<file path="src/rtl/fetch_buffer_pkg.sv">
// Shared constants for the instruction fetch buffer: NOP encoding,
// exception code width and the packed per-entry width.
package fetch_buffer_pkg;

  // Instruction substituted for a faulting fetch so decode sees a harmless op.
  localparam logic [31:0] NOP_INST = 32'h0340_0000;

  // Width of the icache exception code.
  localparam int EXC_W = 7;

  // Packed entry layout, MSB first: {inst[31:0], pc[31:0], cookie, exc, badv[31:0]}.
  function automatic int entry_width(input int cookie_w);
    return 32 + 32 + cookie_w + EXC_W + 32;
  endfunction

endpackage

</file>
<file path="src/rtl/fetch_buffer_ram.sv">
// Entry storage for the fetch buffer: two write ports at consecutive
// addresses (so one fetch group lands in one cycle) and two asynchronous
// read ports for the two decode slots. Contents are not reset.
module fetch_buffer_ram #(
  parameter int DEPTH   = 8,
  parameter int ENTRY_W = 135,
  localparam int PTR_W  = $clog2(DEPTH)
) (
  input  logic               clk,
  input  logic               we0,
  input  logic               we1,
  input  logic [PTR_W-1:0]   waddr,
  input  logic [ENTRY_W-1:0] wdata0,
  input  logic [ENTRY_W-1:0] wdata1,
  input  logic [PTR_W-1:0]   raddr0,
  input  logic [PTR_W-1:0]   raddr1,
  output logic [ENTRY_W-1:0] rdata0,
  output logic [ENTRY_W-1:0] rdata1
);

  logic [ENTRY_W-1:0] mem [DEPTH];
  logic [PTR_W-1:0]   waddr1;

  // Second write lands one slot later; pointer width makes it wrap naturally.
  assign waddr1 = waddr + PTR_W'(1);

  // Write both ports; port 1 is written last so it wins on an address clash.
  always_ff @(posedge clk) begin
    if (we0) mem[waddr]  <= wdata0;
    if (we1) mem[waddr1] <= wdata1;
  end

  assign rdata0 = mem[raddr0];
  assign rdata1 = mem[raddr1];

endmodule

</file>
<file path="src/rtl/fetch_buffer.sv">
// Instruction fetch queue behind the icache. Splits each 64-bit fetch group
// into one or two instruction entries, presents the two oldest entries to
// decode and gives the PC stage a credit-style ready so that icache returns,
// which cannot be stalled, always find room.
module fetch_buffer
  import fetch_buffer_pkg::*;
#(
  parameter int DEPTH        = 8,
  parameter int COOKIE_WIDTH = 32
) (
  input  logic                    clk,
  input  logic                    rst,
  input  logic                    flush,
  input  logic                    in_valid,
  input  logic [63:0]             in_data,
  input  logic [31:0]             in_pc,
  input  logic [COOKIE_WIDTH-1:0] in_cookie,
  input  logic [EXC_W-1:0]        in_exception,
  input  logic [31:0]             in_badv,
  output logic                    fetch_ready,
  output logic [1:0]              out_valid,
  output logic [31:0]             out_inst0,
  output logic [31:0]             out_inst1,
  output logic [31:0]             out_pc0,
  output logic [31:0]             out_pc1,
  output logic [COOKIE_WIDTH-1:0] out_cookie0,
  output logic [COOKIE_WIDTH-1:0] out_cookie1,
  output logic [EXC_W-1:0]        out_exc0,
  output logic [EXC_W-1:0]        out_exc1,
  output logic [31:0]             out_badv0,
  output logic [31:0]             out_badv1,
  input  logic [1:0]              dec_pop,
  output logic                    overflow
);

  localparam int PTR_W   = $clog2(DEPTH);
  localparam int ENTRY_W = entry_width(COOKIE_WIDTH);

  typedef logic [PTR_W-1:0] ptr_t;
  typedef logic [PTR_W:0]   cnt_t;

  localparam cnt_t DEPTH_C = cnt_t'(DEPTH);

  ptr_t               head;
  ptr_t               tail;
  cnt_t               count;
  cnt_t               push_n;
  cnt_t               space;
  cnt_t               accept_n;
  logic               drop;
  logic [1:0]         avail_n;
  logic [1:0]         pop_n;
  logic               we0;
  logic               we1;
  logic [ENTRY_W-1:0] entry0;
  logic [ENTRY_W-1:0] entry1;
  logic [ENTRY_W-1:0] rd0;
  logic [ENTRY_W-1:0] rd1;

  // Split the returning fetch group into the entries it contributes.
  always_comb begin
    push_n = '0;
    entry0 = {in_data[31:0], in_pc, in_cookie, in_exception, in_badv};
    entry1 = {in_data[63:32], in_pc + 32'd4, in_cookie, in_exception, in_badv};
    if (in_valid) begin
      if (in_exception != '0) begin
        // A faulting fetch becomes a single NOP carrying the fault details.
        push_n = cnt_t'(1);
        entry0 = {NOP_INST, in_pc, in_cookie, in_exception, in_badv};
      end else if (in_pc[2]) begin
        // Fetch started at the upper word: only that word is a real instruction.
        push_n = cnt_t'(1);
        entry0 = {in_data[63:32], in_pc, in_cookie, in_exception, in_badv};
      end else begin
        push_n = cnt_t'(2);
      end
    end
  end

  // Room is judged against the occupancy before this cycle's pop.
  assign space    = DEPTH_C - count;
  assign drop     = push_n > space;
  assign accept_n = drop ? space : push_n;
  assign we0      = !flush && (accept_n >= cnt_t'(1));
  assign we1      = !flush && (accept_n >= cnt_t'(2));

  // Two free groups of two entries cover both requests that may be in flight.
  assign fetch_ready = space >= cnt_t'(4);

  // An exception entry at the head always issues alone.
  assign out_valid[0] = count >= cnt_t'(1);
  assign out_valid[1] = (count >= cnt_t'(2)) && (out_exc0 == '0);

  // Decode may ask for more than is offered; clip to what is valid.
  assign avail_n = {1'b0, out_valid[0]} + {1'b0, out_valid[1]};
  assign pop_n   = (dec_pop > avail_n) ? avail_n : dec_pop;

  // Pointer and occupancy update; flush overrides both push and pop.
  always_ff @(posedge clk or posedge rst) begin
    if (rst) begin
      head  <= '0;
      tail  <= '0;
      count <= '0;
    end else if (flush) begin
      head  <= '0;
      tail  <= '0;
      count <= '0;
    end else begin
      head  <= head + ptr_t'(pop_n);
      tail  <= tail + ptr_t'(accept_n);
      count <= count + accept_n - cnt_t'(pop_n);
    end
  end

  // Sticky record of an icache return that did not fit; only reset clears it.
  always_ff @(posedge clk or posedge rst) begin
    if (rst) begin
      overflow <= 1'b0;
    end else if (!flush && drop) begin
      overflow <= 1'b1;
    end
  end

  fetch_buffer_ram #(
    .DEPTH   (DEPTH),
    .ENTRY_W (ENTRY_W)
  ) u_ram (
    .clk    (clk),
    .we0    (we0),
    .we1    (we1),
    .waddr  (tail),
    .wdata0 (entry0),
    .wdata1 (entry1),
    .raddr0 (head),
    .raddr1 (head + ptr_t'(1)),
    .rdata0 (rd0),
    .rdata1 (rd1)
  );

  assign {out_inst0, out_pc0, out_cookie0, out_exc0, out_badv0} = rd0;
  assign {out_inst1, out_pc1, out_cookie1, out_exc1, out_badv1} = rd1;

endmodule

</file>
<file path="config.mk">
export PLATFORM = asap7
export DESIGN_NAME = fetch_buffer
export DESIGN_NICKNAME = d
export VERILOG_FILES = /design/src/rtl/fetch_buffer_pkg.sv /design/src/rtl/fetch_buffer_ram.sv /design/src/rtl/fetch_buffer.sv
export SDC_FILE = /design/constraint.sdc
export NUM_CORES = 2
export LEC_CHECK = 0
export ABC_AREA = 1
export ABC_CLOCK_PERIOD_IN_PS = 600
export BUFFER_PORTS_ARGS = -buffer_cell BUFx2_ASAP7_75t_R
export CORE_MARGIN = 2.5
export CORE_UTILIZATION = 40
export CORNER = BC
export CTS_BUF_LIST = BUFx16f_ASAP7_75t_R
export CTS_CLUSTER_DIAMETER = 15
export DETAILED_ROUTE_END_ITERATION = 12
export PLACE_DENSITY_LB_ADDON = 0.05
export SKIP_CTS_REPAIR_TIMING = 1
export SLEW_MARGIN = 20
export SYNTH_ARGS = -nofsm -noshare
export SYNTH_HDL_FRONTEND = slang
export SYNTH_HIERARCHICAL = 1
export SYNTH_MINIMUM_KEEP_SIZE = 0
export SYNTH_SLANG_ARGS = --single-unit
</file>
<file path="constraint.sdc">
# times in ps, capacitances in fF
create_clock -name clk -period 600 [get_ports clk]
set_input_delay 30 -clock clk [delete_from_list [all_inputs] [get_ports clk]]
set_output_delay 30 -clock clk [all_outputs]
set_load 3 [all_outputs]
</file>
==> flow_summary.json <==
{
  "status": "complete, but fails checks",
  "violations": "setup timing",
  "power_frac_seq_pct": 23.3,
  "fin_ws_ps": -54.9,
  "p_comb_share_pct": 64.5,
  "crit_fanout": 56,
  "wl_m4_um": 3540,
  "r2r_start": "count[2]$_DFF_PP0_",
  "dieWidth_um": 63.6,
  "coreArea_um2": 3420,
  "cp-start-kind": "register",
  "multiInputGateArea_um2": 914,
  "hold_viol_final": 0,
  "tns_ps": -546,
  "hold_ws_ps": 4.27,
  "max_freq_mhz": 1530,
  "grt_pass1_wl_um": 65400,
  "endpoint_kind": "primary output",
  "wl_um": 47800,
  "numCtsBuffers": 77,
  "syn-cell-area_um2": 1380,
  "clk_pin_slew_worst_paths_ps": 13,
  "syn_to_final_growth_pct": 6.39,
  "worstPathRequired_ps": 570,
  "clock_latency_ps": 91,
  "final_antenna_net_count": 0,
  "m2_length_um": 19400,
  "num_antenna_cells": 0,
  "final_area_um2": 1460,
  "syn_inst": 11000,
  "p_int_w": 0.0106,
  "first_pass_iters": 6,
  "dp_hpwl_um": 30100,
  "synth_fa_ha_area_share_pct": 0.0594,
  "cts_tree": "done",
  "ys_seq_area_share_pct": 23.2,
  "grt_pass1_vias": 91800,
  "switchingPower_w": 0.00954,
  "crit_path_start": "head[0]$_DFF_PP0_",
  "io_pins": 447,
  "num_rows": 216,
  "hp-start": "in_cookie[25]",
  "grt-ovfl-total": 0,
  "nFillCells": 17300,
  "synth_seq_cells": 1091,
  "period_share_pct": 109,
  "routabilityCongestion": 0.578,
  "port_buffers": 446,
  "yosys.area_share.simple_pct": 28.6,
  "clkSinkCount": 1091,
  "worstMarginPinSlew_ps": 300,
  "skew_ps": 9.14,
  "grt_usage_pct": 13.5,
  "slew_violations": 0,
  "synth_comb_area_leader": "compound AO/OA/AOI/OAI gates",
  "nNetsFinal": 11600,
  "min_period_ps": 655,
  "place_area_um2": 1380,
  "wl_m3_um": 23800,
  "synth_cell_types": 38,
  "critPathArrivalTime_ps": 625,
  "setup_viol": 15,
  "vias_per_cell": 8.70,
  "hp-class": "input port to register",
  "path_class": "register to primary output",
  "layout-drive-gt1-share_pct": 25.2,
  "clockRootBuffer": "BUFx16f",
  "syn_avg_cell_area_um2": 0.125,
  "relSlewSlack_pct": 6.18,
  "p_leak_nw": 922,
  "switching_share_pct": 47.3,
  "floorplan.initialDensity_pct": 40.2,
  "peakVddDrop_mv": 8.42,
  "grt_max_degree": 122,
  "die_h_um": 63.6,
  "die-area_um2": 4050,
  "cts_buffer_depth": 4,
  "drt_iter0_drc": 1131,
  "wl_per_cell_um": 3.96,
  "synthXorXnorAreaFrac_pct": 0.365,
  "drv_cap": 0,
  "drc_errors": 0,
  "register_area_um2": 319,
  "via_count": 105000,
  "synth_compound_area_share_pct": 37.3,
  "power_density_nw_per_um2": 13800,
  "p_clk_share_pct": 12.2,
  "synth_warnings": 33,
  "htreeDepth": 3
}
## power by group through the flow
stage | registers [W] | logic [W] | clock network, W
floorplan | 0.00465 | 0.00997 | 0
global placement | 0.00478 | 0.0127 | 0
detailed placement | 0.00478 | 0.0128 | 0
CTS | 0.00470 | 0.0128 | 0.00247
global route | 0.00474 | 0.0135 | 0.00256
finish | 0.00470 | 0.0130 | 0.00245
## flip-flops by register name, summed over array words and instances (netlist names)
register   flops
u_ram/mem   1080
count          4
head           3
tail           3
overflow       1
## layout by cell type, fill, tap and decap left out, drive strengths merged
cell type,Yosys,layout
OAI21,1629,1629
BUF,1266,1599
INV,1133,1183
NOR2,1115,1115
AND2,1105,1105
AOI21,1089,1089
AOI211,1080,1080
DFFHQN,1080,1080
NAND3,966,966
NAND2,435,435
AO21,32,32
OA21,32,32
XOR2,23,23
NOR3,13,13
AND3,11,11
DFFASRHQN,11,11
TIEHI,1,11
XNOR2,8,8
AND4,5,5
FA,4,4
CKINVDC,0,4
OR4,3,3
OA22,3,3
OR3,1,1
## metrics by stage
stage | instances | worst slack [ps] | utilization, % | power [W]
floorplan | 11100 | 139 | - | 0.0146
global placement | 11300 | 100 | 40.3 | 0.0175
detailed placement | 11300 | 96.2 | 40.3 | 0.0176
CTS | 11400 | 18.2 | 41.2 | 0.0200
global route | 12100 | -60.1 | 42.8 | 0.0208
finish | 12100 | -54.9 | 42.8 | 0.0202
## worst paths after layout
kind	end	slack (ps)	depth (start not counted)
hold reg to reg	u_ram/mem[7][31]$_DFFE_PP_	51	3
hold / removal	u_ram/mem[6][64]$_DFFE_PP_	4	5
setup reg to reg	u_ram/mem[7][26]$_DFFE_PP_	93	17
min in group asynchronous	head[2]$_DFF_PP0_	17	7
setup / recovery	out_inst0[15]	-55	8
max in group asynchronous	tail[2]$_DFF_PP0_	563	7
## layout make-up
cell class / count / area share [%]
timing repair buffer: 1519 / 8.90
tie: 11 / 0.0329
multi-input combinational: 7554 / 62.5
inverter: 1133 / 3.44
clock buffer: 80 / 1.75
tap: 650 / 1.30
clock inverter: 54 / 0.300
sequential: 1091 / 21.8
## worst max-delay path, cell delays in order, from the launching register on
cell and delay, ps:
DFFASRHQNx1 54, INVx3 47, INVx5 61, BUFx6f 34, BUFx6f 38, AOI211x1 52, OAI21x1 24, NAND2x1 16
BUFx2 21
## cell usage after synthesis, drive strengths merged
master	count	area (µm²)
DFFASRHQN	11	4.17
NOR3	13	2.35
NAND2	435	38.4
AND2	1105	96.8
AO21	32	2.80
AOI21	1089	127
NOR2	1115	98.2
OAI21	1629	190
TIEHI	1	0.0437
INV	1133	49.9
BUF	1266	94.9
OR3	1	0.0875
DFFHQN	1080	315
AND3	11	0.962
XNOR2	8	1.30
NAND3	966	155
XOR2	23	3.72
FA	4	0.816
OA22	3	0.437
AND4	5	0.510
OR4	3	0.306
AOI211	1080	189
OA21	32	3.27
## cell families after synthesis
logic type / count (synthesis)
xor gates and xnor gates: 31
other: 1
and+or+nand+nor: 3654
buffers and inverters: 2399
adders and majority gates: 4
AOI/OAI and AO/OA: 3865
DFF: 1091
## metal layers
layer	share of wire, %	up-vias	global-route usage (%)
M4	7.4	583	3.08
M7	0.0021	-	0
M6	0	2	0
M2	41	61900	31.7
M5	2.4	4	2.13
M1	-	37400	-
M3	50	5312	28.1
Note: power is estimated with default switching activity, not from simulation.
